The PDK used here is IHP SG13G2 with a modified .lib file: the timing, capacitance and power values were changed, while the .lef, .gds and wire RC files are unchanged. All results below are for the modified .lib, and differ from what the original PDK gives.

$ cat config.mk
export PLATFORM = ihp-sg13g2
export DESIGN_NAME = muldiv_seq
export DESIGN_NICKNAME = d
export VERILOG_FILES = /design/src/rtl/muldiv_seq.sv
export SDC_FILE = /design/constraint.sdc
export NUM_CORES = 1
export LEC_CHECK = 0
export BUFFER_PORTS_ARGS = -buffer_cell sg13g2_buf_2
export CAP_MARGIN = 20
export CORE_ASPECT_RATIO = 0.7
export CORE_MARGIN = 24
export CORE_UTILIZATION = 50
export CTS_BUF_LIST = sg13g2_buf_16
export DETAILED_ROUTE_END_ITERATION = 12
export HOLD_SLACK_MARGIN = 0.03
export LIB_FILES = /design/modified/sg13g2_stdcell_typ_1p20V_25C.lib
export MAX_ROUTING_LAYER = Metal4
export PLACE_DENSITY = 0.75
export REMOVE_ABC_BUFFERS = 1
export SETUP_SLACK_MARGIN = 0.4
export SKIP_LAST_GASP = 1
export SLEW_MARGIN = 20
export SYNTH_ARGS = -nofsm -noshare
export SYNTH_HDL_FRONTEND = slang
export SYNTH_SLANG_ARGS = --single-unit
$ cat constraint.sdc
create_clock -name clk -period 3.3 [get_ports clk]
set_input_delay 0.165 -clock clk [delete_from_list [all_inputs] [get_ports clk]]
set_output_delay 0.165 -clock clk [all_outputs]
set_load 0.05 [all_outputs]
$ cat src/rtl/muldiv_seq.sv
// RV32M iterative multiply/divide sequencer for the EX stage.
// Radix-2 shift-add multiply and restoring divide, one bit per cycle.
module muldiv_seq #(
    parameter int WIDTH = 32
) (
    input  logic             clk,
    input  logic             rst_n,
    input  logic             start,
    input  logic [2:0]       funct3,
    input  logic [WIDTH-1:0] a,
    input  logic [WIDTH-1:0] b,
    input  logic             flush,
    output logic             stall,
    output logic             busy,
    output logic             done,
    output logic [WIDTH-1:0] result
);

    localparam int CW = $clog2(WIDTH);

    localparam logic [1:0] IDLE = 2'd0;
    localparam logic [1:0] CALC = 2'd1;
    localparam logic [1:0] FIX  = 2'd2;
    localparam logic [1:0] DONE = 2'd3;

    logic [1:0]         state;
    logic [1:0]         state_nx;
    logic [CW-1:0]      count;
    logic [2:0]         op;
    logic               sign_a;
    logic               sign_b;
    logic [WIDTH-1:0]   opnd;
    logic [2*WIDTH-1:0] acc;
    logic [WIDTH-1:0]   rem;

    logic               accept;
    logic               is_div;
    logic               a_signed;
    logic               b_signed;
    logic               in_sa;
    logic               in_sb;
    logic [WIDTH-1:0]   in_ma;
    logic [WIDTH-1:0]   in_mb;
    logic               div_zero;
    logic               ovf;
    logic               fast;
    logic [WIDTH-1:0]   fast_res;

    logic [WIDTH:0]     mul_sum;
    logic [2*WIDTH-1:0] mul_nx;
    logic [WIDTH:0]     div_sh;
    logic [WIDTH:0]     div_df;

    logic [2*WIDTH-1:0] prod;
    logic [WIDTH-1:0]   quo;
    logic [WIDTH-1:0]   rmd;
    logic [WIDTH-1:0]   fix_res;

    assign accept = (state == IDLE) & start & ~flush;
    assign stall  = (state == CALC) | (state == FIX) | accept;

    assign is_div   = funct3[2];
    assign a_signed = (funct3 == 3'b001) | (funct3 == 3'b010)
                    | (funct3 == 3'b100) | (funct3 == 3'b110);
    assign b_signed = (funct3 == 3'b001) | (funct3 == 3'b100)
                    | (funct3 == 3'b110);
    assign in_sa    = a_signed & a[WIDTH-1];
    assign in_sb    = b_signed & b[WIDTH-1];
    assign in_ma    = in_sa ? -a : a;
    assign in_mb    = in_sb ? -b : b;

    // Zero divisor and INT_MIN / -1 bypass the iteration entirely
    assign div_zero = (b == '0);
    assign ovf      = funct3[2] & ~funct3[0]
                    & (a == {1'b1, {(WIDTH-1){1'b0}}})
                    & (b == {WIDTH{1'b1}});
    assign fast     = is_div & (div_zero | ovf);

    always_comb begin
        fast_res = '0;
        if (div_zero)
            fast_res = funct3[1] ? a : {WIDTH{1'b1}};
        else
            fast_res = funct3[1] ? '0 : a;
    end

    assign mul_sum = {1'b0, acc[2*WIDTH-1:WIDTH]} + {1'b0, opnd};
    assign mul_nx  = acc[0] ? {mul_sum, acc[WIDTH-1:1]}
                            : {1'b0, acc[2*WIDTH-1:1]};
    assign div_sh  = {rem, acc[WIDTH-1]};
    assign div_df  = div_sh - {1'b0, opnd};

    assign prod = (sign_a ^ sign_b) ? -acc : acc;
    assign quo  = (sign_a ^ sign_b) ? -acc[WIDTH-1:0] : acc[WIDTH-1:0];
    assign rmd  = sign_a ? -rem : rem;

    always_comb begin
        fix_res = rmd;
        unique case (op)
            3'b000:                 fix_res = prod[WIDTH-1:0];
            3'b001, 3'b010, 3'b011: fix_res = prod[2*WIDTH-1:WIDTH];
            3'b100, 3'b101:         fix_res = quo;
            default:                fix_res = rmd;
        endcase
    end

    always_comb begin
        state_nx = state;
        unique case (state)
            IDLE: if (accept) state_nx = fast ? DONE : CALC;
            CALC: if (count == CW'(WIDTH-1)) state_nx = FIX;
            FIX:  state_nx = DONE;
            DONE: state_nx = IDLE;
            default: state_nx = IDLE;
        endcase
        if (flush)
            state_nx = IDLE;
    end

    always_ff @(posedge clk) begin
        if (!rst_n) begin
            state  <= IDLE;
            busy   <= 1'b0;
            done   <= 1'b0;
            result <= '0;
            count  <= '0;
        end else begin
            state <= state_nx;
            busy  <= (state_nx == CALC) | (state_nx == FIX);
            done  <= (state_nx == DONE);
            if (accept)
                count <= '0;
            else if (state == CALC && !flush)
                count <= count + CW'(1);
            if (!flush) begin
                if (accept && fast)
                    result <= fast_res;
                if (state == FIX)
                    result <= fix_res;
            end
        end
    end

    // Operand and iteration registers need no reset: loaded on accept
    always_ff @(posedge clk) begin
        if (accept) begin
            op     <= funct3;
            sign_a <= in_sa;
            sign_b <= in_sb;
            opnd   <= is_div ? in_mb : in_ma;
            acc    <= {{WIDTH{1'b0}}, (is_div ? in_ma : in_mb)};
            rem    <= '0;
        end else if (state == CALC) begin
            if (op[2]) begin
                acc[WIDTH-1:0] <= {acc[WIDTH-2:0], ~div_df[WIDTH]};
                rem <= div_df[WIDTH] ? div_sh[WIDTH-1:0]
                                     : div_df[WIDTH-1:0];
            end else begin
                acc <= mul_nx;
            end
        end
    end

endmodule

$ cat ihp-sg13g2_excerpts/config.mk
# Excerpt of ihp-sg13g2/config.mk
# A value set with ?= is a default, which the design's own settings replace.
export DONT_USE_CELLS += \
sg13g2_lgcp_1 \
sg13g2_sighold \
sg13g2_slgcp_1 \
sg13g2_dfrbp_2
export MIN_ROUTING_LAYER    ?= Metal2
export MAX_ROUTING_LAYER    ?= Metal5
$ cat ihp-sg13g2_excerpts/tech.lef
# Excerpt of ihp-sg13g2/lef/sg13g2_tech.lef
LAYER Metal1
  TYPE ROUTING ;
  DIRECTION HORIZONTAL ;
  PITCH 0.42 ;
  WIDTH 0.16 ;
END Metal1
LAYER Metal2
  TYPE ROUTING ;
  DIRECTION VERTICAL ;
  PITCH 0.48 ;
  WIDTH 0.20 ;
END Metal2
LAYER Metal3
  TYPE ROUTING ;
  DIRECTION HORIZONTAL ;
  PITCH 0.42 ;
  WIDTH 0.20 ;
END Metal3
LAYER Metal4
  TYPE ROUTING ;
  DIRECTION VERTICAL ;
  PITCH 0.48 ;
  WIDTH 0.20 ;
END Metal4
LAYER Metal5
  TYPE ROUTING ;
  DIRECTION HORIZONTAL ;
  PITCH 0.42 ;
  WIDTH 0.20 ;
END Metal5
# Excerpt of ihp-sg13g2/lef/sg13g2_stdcell.lef
SITE CoreSite
  CLASS CORE ;
  SIZE 0.48 BY 3.78 ;
END CoreSite
$ cat ihp-sg13g2_excerpts/setRC.tcl
# Excerpt of ihp-sg13g2/setRC.tcl
# Resistance in kohm and capacitance in pF, per um of wire. Final timing uses extracted values instead.
set_layer_rc -layer Metal2 -resistance 2.53519E-03 -capacitance 1.69121E-04
set_layer_rc -layer Metal3 -resistance 1.54329E-03 -capacitance 1.82832E-04
set_layer_rc -layer Metal4 -resistance 6.31424E-04 -capacitance 1.66454E-04
set_layer_rc -layer Metal5 -resistance 6.84051E-04 -capacitance 8.57431E-05
set_wire_rc -signal -resistance 2.07259E-03 -capacitance 1.73072E-04
set_wire_rc -clock -resistance 2.48603E-03 -capacitance 1.44812E-04
$ cat ihp-sg13g2_excerpts/modified/cells.lib
/* modified .lib: these are not the original PDK's values */
/* Excerpt of the modified library that the flow read. It holds, for a selection of cell families,
   the type with the most instances after synthesis of the first run. Some cells of the worst setup
   path after layout of the first run are included. Some of that path's arcs have their delay table,
   with only the index points near the path's slews and loads. Of an arc's conditions, only those
   that set its delay on the path are kept. The other tables are samples, cut to their first index
   points. Everything else is left out. */
/* /design/modified/sg13g2_stdcell_typ_1p20V_25C.lib (modified) */
library (sg13g2_stdcell_typ_1p20V_25C) {
  delay_model : table_lookup;
  capacitive_load_unit (1,pf);
  leakage_power_unit : "1pW";
  time_unit : "1ns";
  voltage_unit : "1V";
  nom_voltage : 1.2;
  power_lut_template (POWER_7x7ds1) {
    variable_1 : input_transition_time;
    variable_2 : total_output_net_capacitance;
  }
  lu_table_template (TIMING_DELAY_7x7ds1) {
    variable_1 : input_net_transition;
    variable_2 : total_output_net_capacitance;
  }
  power_lut_template (passive_POWER_7x1ds1) {
    variable_1 : input_transition_time;
  }
  cell (sg13g2_a21oi_1) {
    area : 9.072;
    cell_leakage_power : 131.649;
    pin (Y) {
      direction : "output";
      function : "!((A1*A2)+B1)";
    }
    pin (A1) {
      direction : "input";
      capacitance : 0.00385782;
    }
    pin (A2) {
      direction : "input";
      capacitance : 0.00390335;
    }
    pin (B1) {
      direction : "input";
      capacitance : 0.00368421;
    }
  }
  cell (sg13g2_a221oi_1) {
    area : 14.5152;
    pin (Y) {
      direction : "output";
      function : "!((A1*A2)+(B1*B2)+C1)";
      timing () {
        related_pin : "A1";
        timing_sense : negative_unate;
        timing_type : combinational;
        when : "(A2 * !B1 * !B2 * !C1)";
        cell_fall (TIMING_DELAY_7x7ds1) {
          index_1 ("0.0186, 0.0966");
          index_2 ("0.001, 0.0234, 0.039");
          values ( \
            "0.054903, 0.161999, 0.232129", \
            "0.0935508, 0.20707, 0.277376" \
          );
        }
      }
    }
    pin (A1) {
      direction : "input";
      capacitance : 0.00379718;
    }
    pin (A2) {
      direction : "input";
      capacitance : 0.00384316;
    }
    pin (B1) {
      direction : "input";
      capacitance : 0.0037434;
    }
    pin (B2) {
      direction : "input";
      capacitance : 0.00386636;
    }
    pin (C1) {
      direction : "input";
      capacitance : 0.00365555;
    }
  }
  cell (sg13g2_and2_1) {
    area : 9.072;
    cell_leakage_power : 156.875;
    pin (X) {
      direction : "output";
      function : "(A*B)";
      timing () {
        related_pin : "A";
        timing_sense : positive_unate;
        timing_type : combinational;
        cell_rise (TIMING_DELAY_7x7ds1) {
          index_1 ("0.0186, 0.0966");
          index_2 ("0.001, 0.0234");
          values ( \
            "0.0662975, 0.135082", \
            "0.0984872, 0.168245" \
          );
        }
      }
    }
    pin (A) {
      direction : "input";
      capacitance : 0.00302565;
    }
    pin (B) {
      direction : "input";
      capacitance : 0.00301798;
    }
  }
  cell (sg13g2_buf_1) {
    area : 7.2576;
    cell_leakage_power : 150.031;
    pin (X) {
      direction : "output";
      function : "A";
    }
    pin (A) {
      direction : "input";
      capacitance : 0.00208232;
    }
  }
  cell (sg13g2_buf_2) {
    area : 9.072;
    pin (X) {
      direction : "output";
      function : "A";
      timing () {
        related_pin : "A";
        timing_sense : positive_unate;
        timing_type : combinational;
        cell_fall (TIMING_DELAY_7x7ds1) {
          index_1 ("0.0966, 0.174, 0.3294");
          index_2 ("0.001, 0.0468");
          values ( \
            "0.0837027, 0.137728", \
            "0.104217, 0.15988", \
            "0.133157, 0.192913" \
          );
        }
      }
    }
    pin (A) {
      direction : "input";
      capacitance : 0.00240972;
    }
  }
  cell (sg13g2_dfrbpq_1) {
    area : 48.9888;
    cell_leakage_power : 418.623;
    pin (Q) {
      direction : "output";
      function : "IQ";
    }
    pin (CLK) {
      direction : "input";
      capacitance : 0.00293586;
      internal_power () {
        rise_power (passive_POWER_7x1ds1) {
          index_1 ("0.0186, 0.0966");
          values ( \
            "0.0106049, 0.0102341" \
          );
        }
      }
    }
    pin (D) {
      direction : "input";
      capacitance : 0.0015048;
    }
    pin (RESET_B) {
      direction : "input";
      capacitance : 0.00539186;
    }
    ff (IQ,IQN) {
      clear : "RESET_B'";
      clocked_on : "CLK";
      next_state : "D";
    }
  }
  cell (sg13g2_dfrbpq_2) {
    area : 50.8032;
    pin (Q) {
      direction : "output";
      function : "IQ";
      timing () {
        related_pin : "CLK";
        timing_sense : non_unate;
        timing_type : rising_edge;
        cell_rise (TIMING_DELAY_7x7ds1) {
          index_1 ("0.0186, 0.0966, 0.174");
          index_2 ("0.001, 0.0468, 0.078");
          values ( \
            "0.15743, 0.22489, 0.265836", \
            "0.192726, 0.260178, 0.301092", \
            "0.216872, 0.284309, 0.325185" \
          );
        }
      }
    }
    pin (CLK) {
      direction : "input";
      capacitance : 0.0029458;
    }
    pin (D) {
      direction : "input";
      capacitance : 0.00150868;
    }
    pin (RESET_B) {
      direction : "input";
      capacitance : 0.00543856;
    }
    ff (IQ,IQN) {
      clear : "RESET_B'";
      clocked_on : "CLK";
      next_state : "D";
    }
  }
  cell (sg13g2_inv_1) {
    area : 5.4432;
    cell_leakage_power : 47.2524;
    pin (Y) {
      direction : "output";
      function : "!(A)";
      timing () {
        related_pin : "A";
        timing_sense : negative_unate;
        timing_type : combinational;
        cell_rise (TIMING_DELAY_7x7ds1) {
          index_1 ("0.0186, 0.0966, 0.174");
          index_2 ("0.001, 0.0234, 0.039");
          values ( \
            "0.0300245, 0.123949, 0.18708", \
            "0.0581568, 0.185973, 0.251619", \
            "0.0722106, 0.235104, 0.308406" \
          );
        }
      }
    }
    pin (A) {
      direction : "input";
      capacitance : 0.00332624;
    }
  }
  cell (sg13g2_mux2_1) {
    area : 18.144;
    cell_leakage_power : 189.681;
    pin (X) {
      direction : "output";
      function : "(!S*A0)+(S*A1)";
      timing () {
        related_pin : "A0";
        timing_sense : positive_unate;
        timing_type : combinational;
        cell_rise (TIMING_DELAY_7x7ds1) {
          index_1 ("0.0186, 0.0966, 0.174");
          index_2 ("0.001, 0.0234");
          values ( \
            "0.087094, 0.164946", \
            "0.126244, 0.204463", \
            "0.152886, 0.232089" \
          );
        }
      }
    }
    pin (A0) {
      direction : "input";
      capacitance : 0.00258591;
    }
    pin (A1) {
      direction : "input";
      capacitance : 0.00268269;
    }
    pin (S) {
      direction : "input";
      capacitance : 0.00469679;
    }
  }
  cell (sg13g2_nand2_1) {
    area : 7.2576;
    cell_leakage_power : 100.745;
    pin (Y) {
      direction : "output";
      function : "!(A*B)";
      internal_power () {
        related_pin : "B";
        rise_power (POWER_7x7ds1) {
          index_1 ("0.0186, 0.0966");
          index_2 ("0.001, 0.0234");
          values ( \
            "0.00117007, 0.00125857", \
            "0.00107857, 0.00117692" \
          );
        }
      }
    }
    pin (A) {
      direction : "input";
      capacitance : 0.00320338;
    }
    pin (B) {
      direction : "input";
      capacitance : 0.00330571;
    }
  }
  cell (sg13g2_nand4_1) {
    area : 10.8864;
    pin (Y) {
      direction : "output";
      function : "!(A*B*C*D)";
      timing () {
        related_pin : "B";
        timing_sense : negative_unate;
        timing_type : combinational;
        cell_fall (TIMING_DELAY_7x7ds1) {
          index_1 ("0.0186, 0.0966, 0.174");
          index_2 ("0.001, 0.0234");
          values ( \
            "0.0990002, 0.346385", \
            "0.134975, 0.390903", \
            "0.160595, 0.433117" \
          );
        }
      }
    }
    pin (A) {
      direction : "input";
      capacitance : 0.00318684;
    }
    pin (B) {
      direction : "input";
      capacitance : 0.00334148;
    }
    pin (C) {
      direction : "input";
      capacitance : 0.00336227;
    }
    pin (D) {
      direction : "input";
      capacitance : 0.00332927;
    }
  }
  cell (sg13g2_nor2_1) {
    area : 7.2576;
    cell_leakage_power : 131.019;
    pin (Y) {
      direction : "output";
      function : "!(A+B)";
    }
    pin (A) {
      direction : "input";
      capacitance : 0.00328393;
    }
    pin (B) {
      direction : "input";
      capacitance : 0.00315258;
    }
  }
  cell (sg13g2_nor4_2) {
    area : 21.7728;
    pin (Y) {
      direction : "output";
      function : "!(A+B+C+D)";
      timing () {
        related_pin : "B";
        timing_sense : negative_unate;
        timing_type : combinational;
        cell_rise (TIMING_DELAY_7x7ds1) {
          index_1 ("0.0966, 0.174");
          index_2 ("0.001, 0.0468, 0.078");
          values ( \
            "0.181845, 0.562913, 0.818052", \
            "0.204632, 0.592216, 0.847894" \
          );
        }
      }
    }
    pin (A) {
      direction : "input";
      capacitance : 0.00621959;
    }
    pin (B) {
      direction : "input";
      capacitance : 0.00617453;
    }
    pin (C) {
      direction : "input";
      capacitance : 0.00612582;
    }
    pin (D) {
      direction : "input";
      capacitance : 0.00597669;
    }
  }
  cell (sg13g2_o21ai_1) {
    area : 9.072;
    cell_leakage_power : 122.841;
    pin (Y) {
      direction : "output";
      function : "!((A1+A2)*B1)";
      timing () {
        related_pin : "A2";
        timing_sense : negative_unate;
        timing_type : combinational;
        cell_rise (TIMING_DELAY_7x7ds1) {
          index_1 ("0.0186, 0.0966");
          index_2 ("0.001, 0.0234");
          values ( \
            "0.0450325, 0.1666", \
            "0.067681, 0.194034" \
          );
        }
      }
      internal_power () {
        related_pin : "B1";
        rise_power (POWER_7x7ds1) {
          index_1 ("0.0186, 0.0966");
          index_2 ("0.001, 0.0234");
          values ( \
            "0.00150174, 0.00195714", \
            "0.00136574, 0.00174785" \
          );
        }
      }
    }
    pin (A1) {
      direction : "input";
      capacitance : 0.0032704;
    }
    pin (A2) {
      direction : "input";
      capacitance : 0.00324038;
    }
    pin (B1) {
      direction : "input";
      capacitance : 0.00311334;
    }
  }
  cell (sg13g2_or2_1) {
    area : 9.072;
    cell_leakage_power : 94.2139;
    pin (X) {
      direction : "output";
      function : "(A+B)";
      timing () {
        related_pin : "A";
        timing_sense : positive_unate;
        timing_type : combinational;
        cell_rise (TIMING_DELAY_7x7ds1) {
          index_1 ("0.0186, 0.0966, 0.174");
          index_2 ("0.001, 0.0234");
          values ( \
            "0.054112, 0.117447", \
            "0.0897892, 0.153627", \
            "0.112797, 0.177469" \
          );
        }
      }
    }
    pin (A) {
      direction : "input";
      capacitance : 0.00274031;
    }
    pin (B) {
      direction : "input";
      capacitance : 0.0025498;
    }
  }
  cell (sg13g2_tiehi) {
    area : 7.2576;
    cell_leakage_power : 67.9373;
    pin (L_HI) {
      direction : "output";
      function : "1";
    }
  }
  cell (sg13g2_xnor2_1) {
    area : 14.5152;
    cell_leakage_power : 206.453;
    pin (Y) {
      direction : "output";
      function : "!(A^B)";
      timing () {
        related_pin : "B";
        timing_sense : positive_unate;
        timing_type : combinational;
        when : "A";
        cell_fall (TIMING_DELAY_7x7ds1) {
          index_1 ("0.0966, 0.174");
          index_2 ("0.001, 0.0234, 0.039");
          values ( \
            "0.138264, 0.262836, 0.347746", \
            "0.165915, 0.292025, 0.376906" \
          );
        }
      }
    }
    pin (A) {
      direction : "input";
      capacitance : 0.00742076;
    }
    pin (B) {
      direction : "input";
      capacitance : 0.00671657;
    }
  }
}
Results with the modified .lib:
* Yosys cells after proc, flatten, opt, wreduce, memory -nomap -nowiden
Index checks and enable logic that the tools add are counted.
** Storage, ports and cells
- Flip-flop bits (word level) :: 174
- Output and inout bits :: 35
- Logic and storage cells :: 98
- Bits of input ports :: 71
** Operators by class
- Muxes and demuxes :: 23
- Bitwise gates (word level) :: 23
- Eq/ne operators :: 18
- Reductions and logical operators :: 14
- Add/subtract/negate cells :: 8
** Operators with widths (count)
- $mux W32 :: 15
- $mux W64 :: 2
- $neg A32 Y32 :: 4
- $pmux W32 S3 :: 1
- $eq A32 B32 Y1 const B :: 2
- $neg A64 Y64 :: 1
- $add A32 B32 Y33 :: 1
- $sub A33 B32 Y33 :: 1
- $logic_not A32 Y1 :: 1
- $eq A3 B3 Y1 const B :: 4
- $eq A3 B2 Y1 const B :: 3
- $or A1 B1 Y1 :: 9
- $and A1 B1 Y1 :: 8
- $eq A2 B2 Y1 const B :: 4
- $mux W2 :: 4
- $pmux W2 S4 :: 1
- $eq A3 B1 Y1 const B :: 2
- $reduce_and A2 Y1 :: 3
- $add A5 B1 Y5 const B :: 1
- $eq A5 B5 Y1 const B :: 1
- $not A1 Y1 :: 5
- $eq A2 B1 Y1 const B :: 2
- $reduce_bool A2 Y1 :: 2
- $reduce_or A2 Y1 :: 2
- 6 further kinds :: 7

* Logic depth before layout (Yosys ltp)
Gate-level depths: netlist of the first run.
- Depth in word-level cells :: 12
- Mapped depth :: 20

* Worst setup path before layout of the first run
OpenSTA, ideal clock, no wires.
- Path type :: register to register
- From :: register acc[1]
- To :: register result[24]
- Path slack :: 0.193 ns
- Required time :: 3.190 ns
- Setup time :: 0.110 ns
- Stages on the path, launching flop included :: 17
- Clock period less this slack :: 3.107 ns
- Data arrival time :: 2.997 ns
- Cells stage by stage :: dfrbpq_1 > buf_16 > nor4_2 > nand4_1 > nor4_2 > nand4_1 > nor4_2 > nand4_1 > buf_4 > nor2_2 > nand3_1 > o21ai_1 > xnor2_1 > a221oi_1 > o21ai_1 > mux2_1 > and2_1
** On the way
- Cells in the longest elaborated chain, start to end :: 4
** RTL lines
- start: declaration :: line 33 : logic [2*WIDTH-1:0] acc;
- start signal: assignment :: line 151 : acc <= {{WIDTH{1'b0}}, (is_div ? in_ma : in_mb)};
- start signal: indexed assignment :: line 155 : acc[WIDTH-1:0] <= {acc[WIDTH-2:0], ~div_df[WIDTH]};
- start signal: assignment :: line 159 : acc <= mul_nx;
- $neg A64 Y64 / $neg A32 Y32 (equally long branches) :: line 93, 94
- $mux W64 / $mux W32 (equally long branches) :: line 93, 94
- $pmux W32 S3 * :: line 99 : unique case (op)
- $mux W32 * :: line 138 : if (state == FIX)
- end signal: assignment :: line 137 : result <= fast_res;
- end signal: assignment :: line 139 : result <= fix_res;
- end: declaration :: line 16 : output logic [WIDTH-1:0] result
Every way passes the cells marked *; elsewhere a longest branch is shown, timed or not.
A chain may end at the register's enable or synchronous reset.

* Worst setup path after layout of the first run
- From :: register opnd[0]
- To :: register rem[12]
** On the way
- Cells in the longest elaborated chain, start to end :: 2
** RTL lines
- start: declaration :: line 32 : logic [WIDTH-1:0] opnd;
- start signal: assignment :: line 150 : opnd <= is_div ? in_mb : in_ma;
- $sub A33 B32 Y33 :: line 91 : assign div_df = div_sh - {1'b0, opnd};
- $mux W32 :: line 156 : rem <= div_df[WIDTH] ? div_sh[WIDTH-1:0]
- end signal: assignment :: line 156
- end: declaration :: line 34 : logic [WIDTH-1:0] rem;
No other way between the ends.

* The excerpt's cells in the synthesized netlist of the first run
** Cells by type
- o21ai_1 :: count 355, total area 3220.6 um^2
- nand2_1 :: count 328, total area 2380.5 um^2
- buf_1 :: count 306, total area 2220.8 um^2
- a21oi_1 :: count 239, total area 2168.2 um^2
- nor2_1 :: count 238, total area 1727.3 um^2
- dfrbpq_1 :: count 174, total area 8524.1 um^2
- xnor2_1 :: count 164, total area 2380.5 um^2
- inv_1 :: count 76, total area 413.7 um^2
- a221oi_1 :: count 43, total area 624.2 um^2
- and2_1 :: count 39, total area 353.8 um^2
- or2_1 :: count 36, total area 326.6 um^2
- nand4_1 :: count 27, total area 293.9 um^2
- buf_2 :: count 16, total area 145.2 um^2
- mux2_1 :: count 11, total area 199.6 um^2
- nor4_2 :: count 6, total area 130.6 um^2
- tiehi :: count 1, total area 7.3 um^2
- other types (23) :: count 486, total area 5679.9 um^2
- all cells :: count 2545, total area 30796.6 um^2

* Cell delays on the worst setup path of the routed design of the first run
Loads are pin plus wire capacitance. Wire resistance can move a delay away from a plain table lookup.
** Launch
- Path type :: register to register
- Clock arrival at the launching flip-flop :: 0.2466 ns
** Arc by arc
- dfrbpq_2 :: pins CLK -> Q, transitions rise -> rise, input wire delay 0.0000 ns, input slew 0.0196 ns, fanout 3, load capacitance 0.0099 pF, cell delay 0.1709 ns
- buf_1 :: pins A -> X, transitions rise -> rise, input wire delay 0.0001 ns, input slew 0.0324 ns, fanout 1, load capacitance 0.0055 pF, cell delay 0.0590 ns
- nand2b_1 :: pins B -> Y, transitions rise -> fall, input wire delay 0.0001 ns, input slew 0.0274 ns, fanout 2, load capacitance 0.0102 pF, cell delay 0.1109 ns
- buf_2 :: pins A -> X, transitions fall -> fall, input wire delay 0.0001 ns, input slew 0.0982 ns, fanout 2, load capacitance 0.0132 pF, cell delay 0.0984 ns
- nor2_2 :: pins B -> Y, transitions fall -> rise, input wire delay 0.0002 ns, input slew 0.0296 ns, fanout 2, load capacitance 0.0176 pF, cell delay 0.1186 ns
- a21oi_2 :: pins A2 -> Y, transitions rise -> fall, input wire delay 0.0003 ns, input slew 0.1408 ns, fanout 2, load capacitance 0.0132 pF, cell delay 0.1170 ns
- a221oi_1 :: pins B2 -> Y, transitions fall -> rise, input wire delay 0.0002 ns, input slew 0.0721 ns, fanout 1, load capacitance 0.0057 pF, cell delay 0.1814 ns
- buf_2 :: pins A -> X, transitions rise -> rise, input wire delay 0.0001 ns, input slew 0.1490 ns, fanout 2, load capacitance 0.0482 pF, cell delay 0.1572 ns
- o21ai_1 :: pins A2 -> Y, transitions rise -> fall, input wire delay 0.0026 ns, input slew 0.0908 ns, fanout 2, load capacitance 0.0128 pF, cell delay 0.0893 ns
- a221oi_1 :: pins B2 -> Y, transitions fall -> rise, input wire delay 0.0003 ns, input slew 0.0928 ns, fanout 1, load capacitance 0.0049 pF, cell delay 0.1819 ns
- buf_2 :: pins A -> X, transitions rise -> rise, input wire delay 0.0000 ns, input slew 0.1404 ns, fanout 3, load capacitance 0.0331 pF, cell delay 0.1348 ns
- a21o_2 :: pins A1 -> X, transitions rise -> rise, input wire delay 0.0018 ns, input slew 0.0678 ns, fanout 2, load capacitance 0.0298 pF, cell delay 0.1696 ns
- buf_8 :: pins A -> X, transitions rise -> rise, input wire delay 0.0010 ns, input slew 0.0810 ns, fanout 3, load capacitance 0.0191 pF, cell delay 0.0802 ns
- a221oi_1 :: pins A1 -> Y, transitions rise -> fall, input wire delay 0.0003 ns, input slew 0.0220 ns, fanout 1, load capacitance 0.0082 pF, cell delay 0.0908 ns
- nor4_2 :: pins B -> Y, transitions fall -> rise, input wire delay 0.0001 ns, input slew 0.1178 ns, fanout 1, load capacitance 0.0090 pF, cell delay 0.2548 ns
- buf_2 :: pins A -> X, transitions rise -> rise, input wire delay 0.0001 ns, input slew 0.1967 ns, fanout 2, load capacitance 0.0162 pF, cell delay 0.1264 ns
- nand4_1 :: pins B -> Y, transitions rise -> fall, input wire delay 0.0002 ns, input slew 0.0422 ns, fanout 1, load capacitance 0.0046 pF, cell delay 0.1501 ns
- nand4_1 :: pins A -> Y, transitions fall -> rise, input wire delay 0.0000 ns, input slew 0.1454 ns, fanout 1, load capacitance 0.0055 pF, cell delay 0.1108 ns
- buf_4 :: pins A -> X, transitions rise -> rise, input wire delay 0.0000 ns, input slew 0.0850 ns, fanout 4, load capacitance 0.0727 pF, cell delay 0.1398 ns
- buf_16 :: pins A -> X, transitions rise -> rise, input wire delay 0.0049 ns, input slew 0.0768 ns, fanout 5, load capacitance 0.0720 pF, cell delay 0.0836 ns
- buf_16 :: pins A -> X, transitions rise -> rise, input wire delay 0.0035 ns, input slew 0.0288 ns, fanout 5, load capacitance 0.0331 pF, cell delay 0.0578 ns
- nand3b_1 :: pins B -> Y, transitions rise -> fall, input wire delay 0.0002 ns, input slew 0.0192 ns, fanout 1, load capacitance 0.0088 pF, cell delay 0.1447 ns
- xnor2_1 :: pins B -> Y, transitions fall -> fall, input wire delay 0.0001 ns, input slew 0.1382 ns, fanout 1, load capacitance 0.0084 pF, cell delay 0.1943 ns
- o21ai_1 :: pins A2 -> Y, transitions fall -> rise, input wire delay 0.0002 ns, input slew 0.0952 ns, fanout 1, load capacitance 0.0062 pF, cell delay 0.0966 ns
** End of the path
- Data arrival time :: 3.3821 ns
- Required time :: 3.4206 ns
- Path slack :: 0.0384 ns

Results with the modified .lib:
==> results of run 1 <==
synth_stat cells:
cell type / number
dfrbpq_1: 174
nor3_1: 67
buf_1: 306
xnor2_1: 164
or2_1: 36
or4_1: 11
buf_16: 2
nor4_2: 6
or2_2: 1
a21oi_2: 2
nand2b_1: 47
nand2_2: 3
and3_1: 12
nand3_1: 76
nor4_1: 21
nor3_2: 4
buf_4: 21
buf_2: 16
nand2_1: 328
nor2_1: 238
nand4_1: 27
buf_8: 9
inv_4: 1
inv_2: 2
nor2_2: 3
nand3b_1: 25
and2_1: 39
tiehi: 1
a21o_1: 28
xor2_1: 85
inv_1: 76
a221oi_1: 43
a21oi_1: 239
nor2b_1: 25
o21ai_1: 355
and4_1: 4
or3_1: 10
mux2_1: 11
a22oi_1: 27
layer usage:
layer	vias to the layer above	part of all wire, %
Metal5	-	0
Metal4	0	9.0
Metal3	1309	49
Metal2	9183	42
Metal1	9380	-
registers in the layout, indices dropped and copies added, names as in the netlist:
register / flops
count: 5
done: 1
opnd: 32
busy: 1
sign_b: 1
sign_a: 1
acc: 64
result: 32
state: 2
rem: 32
op: 3
metrics by stage:
step | utilization [%] | std cells | hold WS [ns] | total power [mW] | setup TNS [ns]
2_1_floorplan | - | 2364 | 0.2473 | 5.113 | -216.96
3_3_place_gp | 53.45 | 2769 | 0.2796 | 5.873 | -0.01370
3_5_place_dp | 53.45 | 2769 | 0.2917 | 5.974 | -3.801
4_1_cts | 58.67 | 2900 | 0.1057 | 8.363 | 0
5_1_grt | 61.33 | 3032 | 0.1172 | 8.999 | -3.393
6_report | 61.33 | 3032 | 0.1495 | 8.658 | 0
report_power, final:
group          switching, mW  internal [mW]
Sequential             0.304           3.11
Clock                  0.899           1.37
Combinational           2.00          0.979
area by class of cell:
class                           count  share of cell area [%]
Clock inverter                     14                  0.2056
Clock buffer                       49                   5.995
Inverter                           79                   1.189
Multi-Input combinational cell   1937                   51.96
Sequential cell                   174                   23.03
Tie cell                          174                   3.406
Timing Repair Buffer              605                   14.21
critical path, cell delays in order (launching register included):
cell and delay (ns):
dfrbpq_2 0.17, buf_1 0.06, nand2b_1 0.11, buf_2 0.10
nor2_2 0.12, a21oi_2 0.12, a221oi_1 0.18, buf_2 0.16
o21ai_1 0.09, a221oi_1 0.18, buf_2 0.13, a21o_2 0.17
buf_8 0.08, a221oi_1 0.09, nor4_2 0.25, buf_2 0.13
nand4_1 0.15, nand4_1 0.11, buf_4 0.14, buf_16 0.08
buf_16 0.06, nand3b_1 0.14, xnor2_1 0.19, o21ai_1 0.10
how the worst max path moves through the flow:
stage          slack [ns]                 endpoint  cells past startpoint                start
2_1_floorplan       -3.06  result[19]$_SDFFE_PN0P_                     11  state[0]$_SDFF_PN0_
3_3_place_gp        -0.01  result[19]$_SDFFE_PN0P_                     18                 a[3]
3_5_place_dp        -0.18  result[19]$_SDFFE_PN0P_                     18                 a[2]
4_1_cts              0.19     rem[12]$_SDFFE_PP0P_                     22    opnd[0]$_DFFE_PP_
5_1_grt             -0.16     rem[22]$_SDFFE_PP0P_                     23   opnd[13]$_DFFE_PP_
6_report             0.04     rem[12]$_SDFFE_PP0P_                     23    opnd[0]$_DFFE_PP_
logic make-up after synthesis:
kind of cell / after synthesis
simple gates: 983
compound gates: 694
buf+inv: 433
xor+xnor: 249
flops: 174
mux: 11
other cells: 1
what timing repair did:
action | in CTS | in global routing
endpoints found under the setup margin | 75 | 83
gates resized for setup | 58 | 107
pin swaps | 62 | 95
setup buffers | 68 | 132
==> results.md, run 1 <==
* Nets at 3091
* Final setup viols at 0
* Final Cycle Share at 98.83%
* Multiplexer share of the synthesized area at 0.6481%
* HPWL after DPL at 70320 um
* Placed Area at 32310 sq um
* Final worst setup slack at 0.03845 ns
* Xor/xnor cell area share of the yosys netlist at 11.74%
* Synth top area cells: dfrbpq_1 (28%), o21ai_1 (10%), nand2_1 (7.7%), xnor2_1 (7.7%), buf_1 (7.2%)
* Port buffer count at 105
* Antenna cells at 0
* CP arrival at 3.38 ns
* Clk sinks at 174
* Antenna-violating nets left at 0
* TritonCTS clock tree: built
* Core Area at 60450 sq um
* Vias after detailed routing at 19870
* Metal4 global-route usage at 0.3954%
* Initial antenna violation count at 0
* Busiest grt layer: Metal2
* Reg2reg start: opnd[0]$_DFFE_PP_
* Hold Startpoint: funct3[0]
* Minimum clock period at 3.262 ns
* DR iter-0 viols at 1846
* Largest family of logic cells by synthesized area: simple AND/OR/NAND/NOR gates
* Global-route wire length before repair at 129500 um
* Syn Inst Count at 2545
* Die Y at 255.6 um
* I/O pin total at 106
* Min-Delay Path Class: input port to flip-flop
* Fill cells at 3247
* Worst vdd ir at 8.598 mV
* P per Cell Area at 233.5 nW/um^2
* Rel. slew slack at 67.71%
* # Taps at 0
* WL Metal4 at 8340 um
* Metal2 Track Usage GR at 27.28%
* Max Fclk at 306.6 MHz
* Compound-Gate Fraction of Synth Area at 21.72%
* RSZ-0062 raised after global routing: true
* Root Buffer Master: buf_16
* Mapped Area at 30800 sq um
* GRT Util Overall at 17.53%
* #FFs+latches synth at 174
* FF/Latch Area at 8539 sq um
* Place WS at -0.1780 ns
* Part of the Yosys area used for sequential elements at 27.68%
* Congestion Overflow GR at 0
* Max Cap Viol at 0
* Outcome: finished with violations
* Critical path type: flip-flop to flip-flop
* Flop2flop setup slack at 0.04 ns
* DRC viols at 0
* Commonest non-fill, non-tap cell in the layout: buf_1
* Simple-gate share of the synthesized area at 27.11%
* Hold path cells at 3
* Lkg Pwr at 1973 nW
* Area growth from synthesis to layout at 20.38%
* Metal3 WL post-DR at 45310 um
* Pre-antenna DRT Iters at 5
* Clock latency on the worst-skew pair at 0.25 ns
* Num rows at 54
* Total routed wirelength at 92390 um
* Failing checks: fanout limit
* CP required at 3.42 ns
* Yosys top cell by area: dfrbpq_1
* Critical path launch point type: flip-flop
* Design Area, Final at 37070 sq um
* Reg-to-Reg End: rem[12]$_SDFFE_PP0P_
* Die Footprint at 88100 sq um
* Vias per cell at 6.554
* Fin. max-slew vios at 0
* Vias in the first global route at 17920
* Clk pin slew, worst setup/hold paths at 0.02 ns
* Hold worst-path end: op[0]$_DFFE_PP_
* Starting density of the core at 50.95%
* Worst slew pin tran at 0.8096 ns
* GR Layer Usage Metal3 at 23.41%
* Yosys cell types at 39
* Routability-driven placement congestion ratio at 0.7051
* Yosys warns at 1
* Post-synth top area share at 27.68%
* Share of layout cells above drive strength 1 at 11.38%
* Clock tree buffer depth at 3
* Final Skew at 0.008371 ns
* Wire length per cell at 30.47 um
* Worst r2r path cells at 23
* CTS Buf Count at 49
* Htree depth at 5
* Die Wd at 344.6 um
* Most frequent cells in the layout: buf_1 (420), o21ai_1 (355), nand2_1 (300)
* Routed length on Metal2 at 38740 um
* Pin count of the biggest net entering global routing at 17
* Worst Setup End Kind: flip-flop
* Syn_area_per_cell at 12.10 sq um
* Max-fanout violation count at 1
* Area occupied by multi-input gates at 19260 sq um
* Hold Vio Cnt, Final at 0
* # hold bufs at CTS at 0
* Crit-path max FO at 5
No activity file was read; power rests on OpenSTA's default activity.
==> inputs of run 2 (changes only) <==
Settings changed: MAX_ROUTING_LAYER Metal4 to not set.
Results with the modified .lib:
==> results.md, run 2 (synthesis gave the netlist of run 1 again) <==
* Max layer used: Metal5
* Root Buffer Master: buf_16
* Commonest non-fill, non-tap cell in the layout: buf_1
* Final worst setup slack at 0.001217 ns
* Hold Vio Cnt, Final at 0
* Largest reg by FF count: acc
* # hold bufs at CTS at 0
* Fin. max-slew vios at 0
* Worst Setup End Kind: flip-flop
* Die Y at 255.6 um
* Min-Delay Path Class: input port to flip-flop
* Vias per cell at 6.569
* RSZ-0062 raised after global routing: true
* Clk pin slew, worst setup/hold paths at 0.02 ns
* Die Wd at 344.6 um
* Global-route wire length before repair at 129200 um
* Flop pwr share at 39.5%
* Most frequent cells in the layout: buf_1 (422), o21ai_1 (355), nand2_1 (299)
* Reg-to-Reg End: result[3]$_SDFFE_PN0P_
* Max reg flops at 64
* DR iter-0 viols at 1597
* Core Area at 60450 sq um
* Gate power share at 34.3%
* Share of layout cells above drive strength 1 at 11.16%
* Worst vdd ir at 7.784 mV
* Reg2reg start: acc[1]$_DFFE_PP_
* WL Metal4 at 7971 um
* I/O pin total at 106
* Critical path type: flip-flop to flip-flop
* Clk sinks at 174
* Minimum clock period at 3.299 ns
* Worst slew pin tran at 0.7580 ns
* Failing checks: fanout limit
* Final core occ at 61.20%
* Initial antenna violation count at 0
* Hold Startpoint: funct3[0]
* Area growth from synthesis to layout at 20.14%
* Antenna-violating nets left at 0
* Num rows at 54
* Max Fclk at 303.1 MHz
* Hold worst-path end: op[0]$_DFFE_PP_
* Die Footprint at 88100 sq um
* Hold path cells at 3
* DRC viols at 0
* CP arrival at 3.43 ns
* Congestion Overflow GR at 0
* Nets at 3088
* Vias after detailed routing at 19900
* P per Cell Area at 233.5 nW/um^2
* Routability-driven placement congestion ratio at 0.5634
* Final Cycle Share at 99.96%
* Clock latency on the worst-skew pair at 0.25 ns
* Cell-internal power at 5.445 mW
* Design Area, Final at 37000 sq um
* Final Skew at 0.009646 ns
* Clock tree buffer depth at 3
* Flop2flop setup slack at 0.001 ns
* CTS Buf Count at 49
* HPWL after DPL at 70320 um
* Place WS at -0.1780 ns
* Total routed wirelength at 92090 um
* Pre-antenna DRT Iters at 5
* Vias in the first global route at 17790
* GRT Util Overall at 12.70%
* Placed Area at 32310 sq um
* Final setup viols at 0
* # Taps at 0
* Crit-path max FO at 4
* Sw frac at 36.94%
* Metal3 WL post-DR at 44870 um
* Max Cap Viol at 0
* Wire length per cell at 30.40 um
* Lkg Pwr at 1978 nW
* TritonCTS clock tree: built
* Antenna cells at 0
* Htree depth at 5
* Starting density of the core at 50.95%
* CP required at 3.43 ns
* Critical path launch point type: flip-flop
* Port buffer count at 105
* Outcome: finished with violations
* Rel. slew slack at 69.77%
* Final TNS setup at 0 ns
* Routed length on Metal2 at 38850 um
* Clock Power Share at 26.2%
* Net switching power at 3.190 mW
* Pin count of the biggest net entering global routing at 17
* Worst r2r path cells at 20
* Max-fanout violation count at 1
run 2: per-stage QoR:
stage          instances  hold slack (ns)  power, mW
2_1_floorplan       2364           0.2473      5.113
3_5_place_dp        2769           0.2917      5.974
4_1_cts             2900           0.1057      8.363
3_3_place_gp        2769           0.2796      5.873
6_report            3029           0.1462      8.638
5_1_grt             3029           0.1122      8.979
run 2: metal layers:
metal	vias up	track usage (%)
Metal1	9369	-
Metal2	9162	27.37
Metal3	1319	23.33
Metal4	47	0.3520
Metal5	-	0.07006
run 2: cell type report:
cell class / instances / area (sq um)
timing repair buffer: 602 / 5211
sequential: 174 / 8539
fill: 3243 / 23450
clock inverter: 14 / 76.20
clock buffer: 49 / 2223
inverter: 79 / 440.9
tie: 174 / 1263
multi-input combinational: 1937 / 19250
run 2: worst max path at each step:
stage,from,to,depth (start not counted)
floorplan,state[0]$_SDFF_PN0_,result[19]$_SDFFE_PN0P_,11
global placement,a[3],result[19]$_SDFFE_PN0P_,18
detailed placement,a[2],result[19]$_SDFFE_PN0P_,18
CTS,opnd[0]$_DFFE_PP_,rem[12]$_SDFFE_PP0P_,22
global route,opnd[0]$_DFFE_PP_,rem[25]$_SDFFE_PP0P_,24
finish,acc[1]$_DFFE_PP_,result[3]$_SDFFE_PN0P_,20
run 2: critical path, cell delays in order, from the launching register on:
cell and delay [ns]:
dfrbpq_2 0.17, nor4_2 0.19, buf_2 0.13, nand4_1 0.19
buf_2 0.13, nor4_2 0.18, nand4_1 0.24, buf_2 0.11
nor4_2 0.12, buf_2 0.11, nand4_1 0.18, buf_2 0.12
buf_2 0.07, buf_8 0.07, buf_16 0.07, nor2_2 0.07
nand3b_1 0.20, mux2_1 0.21, a221oi_1 0.36, nand2b_1 0.23
o21ai_1 0.05
run 2: power by group through the flow:
stage | Clock, mW | Combinational [mW] | Sequential [mW]
floorplan | 0 | 1.68 | 3.44
global placement | 0 | 2.48 | 3.39
detailed placement | 0 | 2.56 | 3.41
CTS | 2.25 | 2.71 | 3.40
global route | 2.35 | 3.19 | 3.44
finish | 2.26 | 2.96 | 3.41
run 2: what timing repair did:
| item | in CTS | in global routing |
|---|---|---|
| pin swaps | 62 | 90 |
| setup buffers | 68 | 129 |
| setup endpoints to repair | 75 | 82 |
| endpoints found under the hold margin | 0 | 0 |
| resized for setup | 58 | 99 |
==> inputs of run 3 (changes only) <==
Settings changed: GPL_TIMING_DRIVEN set to 0.
Results with the modified .lib:
==> results.md, run 3 (synthesis gave the netlist of run 1 again) <==
* Fill cells at 2935
* Worst vdd ir at 5.193 mV
* Antenna cells at 0
* Port buffer count at 105
* Max Fclk at 253.8 MHz
* Pre-antenna DRT Iters at 5
* Final Skew at 0.008240 ns
* Max stage delay on crit path at 0.19 ns
* Clock latency on the worst-skew pair at 0.25 ns
* Min-Delay Path Class: input port to flip-flop
* Outcome: finished with violations
* Final TNS setup at -6.154 ns
* # Taps at 0
* Crit-path leading delay family: buffers and inverters
* Num rows at 54
* CP required at 3.42 ns
* HPWL after DPL at 71170 um
* Crit-path max FO at 2
* RSZ-0062 raised after global routing: true
* Fin Hold WS at 0.1776 ns
* Minimum clock period at 3.939 ns
* # hold bufs at CTS at 0
* Clk pin slew, worst setup/hold paths at 0.02 ns
* Share of layout cells above drive strength 1 at 15.46%
* Final Cycle Share at 119.4%
* Hold path cells at 3
* Initial antenna violation count at 0
* Wire length per cell at 33.30 um
* Failing checks: fanout limit, setup timing
* Clock tree buffer depth at 3
* Vias per cell at 6.830
* Final worst setup slack at -0.6395 ns
* Hold Vio Cnt, Final at 0
* Max reg flops at 64
* Htree depth at 5
* Critical path launch point type: flip-flop
* Slowest CP cell: dfrbpq_2
* Max Cap Viol at 0
* Starting density of the core at 50.95%
* P per Cell Area at 232.0 nW/um^2
* Largest reg by FF count: acc
* Commonest non-fill, non-tap cell in the layout: buf_1
* Worst Setup End Kind: flip-flop
* Critical path type: flip-flop to flip-flop
* Root Buffer Master: buf_16
* DRC viols at 0
* Lkg Pwr at 1920 nW
* Global-route wire length before repair at 144200 um
* TritonCTS clock tree: built
* Die Y at 255.6 um
* Routability-driven placement congestion ratio at 0.5364
* I/O pin total at 106
* Fin. max-slew vios at 0
* Congestion Overflow GR at 0
* Antenna-violating nets left at 0
* Worst r2r path cells at 52
* CP arrival at 4.06 ns
* Die Footprint at 88100 sq um
* Cell with the most instances on the worst path: buf_1
* Total routed wirelength at 104300 um
* Core Area at 60450 sq um
* Area growth from synthesis to layout at 27.94%
* Max-fanout violation count at 1
* Final core occ at 65.18%
* Die Wd at 344.6 um
* Crit path buf inv count at 46
* Nets at 3190
* Place WS at -2.851 ns
* Stages on worst setup path at 52
* Vias in the first global route at 18980
* Pin count of the biggest net entering global routing at 17
* Clk sinks at 174
* Most frequent cells in the layout: buf_1 (411), o21ai_1 (355), nand2_1 (290)
* GRT Util Overall at 14.28%
* Final setup viols at 34
* Rel. slew slack at 74.72%
* Worst slew pin tran at 0.6338 ns
* DR iter-0 viols at 2595
* Vias after detailed routing at 21390
* CTS Buf Count at 49
-- run 3: cell types whose count changed in the layout (fill, tap and decap cells not counted), sizes merged --
cell	previous run	this run
buf	651	753
-- run 3: where the power goes --
part	internal (mW)	switching, mW
clock	1.37	0.915
sequential	3.11	0.320
combinational	1.24	2.19
-- run 3: worst register-to-register path: cells and delay by family, from the launching register on --
| family | cells | stage delay [ns] |
|---|---|---|
| and+or+nand+nor | 2 | 0.29 |
| DFF | 1 | 0.19 |
| xor gates and xnor gates | 2 | 0.36 |
| buffers and inverters | 46 | 2.77 |
| AOI/OAI and AO/OA | 2 | 0.20 |
-- run 3: final timing paths --
path                      startpoint                       to  slack, ns
max                acc[31]$_DFFE_PP_      rem[2]$_SDFFE_PP0P_      -0.64
min                        funct3[0]          op[0]$_DFFE_PP_       0.18
max reg2reg        acc[31]$_DFFE_PP_      rem[2]$_SDFFE_PP0P_      -0.64
min reg2reg  result[10]$_SDFFE_PN0P_  result[10]$_SDFFE_PN0P_       0.28
-- run 3: layer usage --
layer   track usage (%)  routed length (um)  up-vias
Metal1                -                   -     9582
Metal5           0.1557                1770        -
Metal2            31.56               41990     9625
Metal3            23.75               45150     2018
Metal4            2.647               15360      160
-- run 3: what timing repair did --
action | 4_1_cts | 5_1_grt
setup buffers | 277 | 83
setup endpoints to repair | 112 | 90
pin swaps | 112 | 130
resized for setup | 205 | 192
-- run 3: per-stage QoR --
step,std cells,area [sq um],power [mW]
floorplan,2364,29080,5.113
global placement,2469,30030,5.746
detailed placement,2708,31770,5.891
CTS,3048,37560,8.546
global route,3131,39400,9.454
finish,3131,39400,9.144
-- run 3: cell type report --
| type | instances | area (sq um) | area share (%) |
|---|---|---|---|
| Clock buffer | 49 | 2223 | 5.641 |
| Clock inverter | 14 | 76.20 | 0.1934 |
| Inverter | 79 | 473.6 | 1.202 |
| Multi-Input combinational cell | 1937 | 19350 | 49.11 |
| Sequential cell | 174 | 8549 | 21.70 |
| Tie cell | 174 | 1263 | 3.205 |
| Timing Repair Buffer | 704 | 7468 | 18.95 |
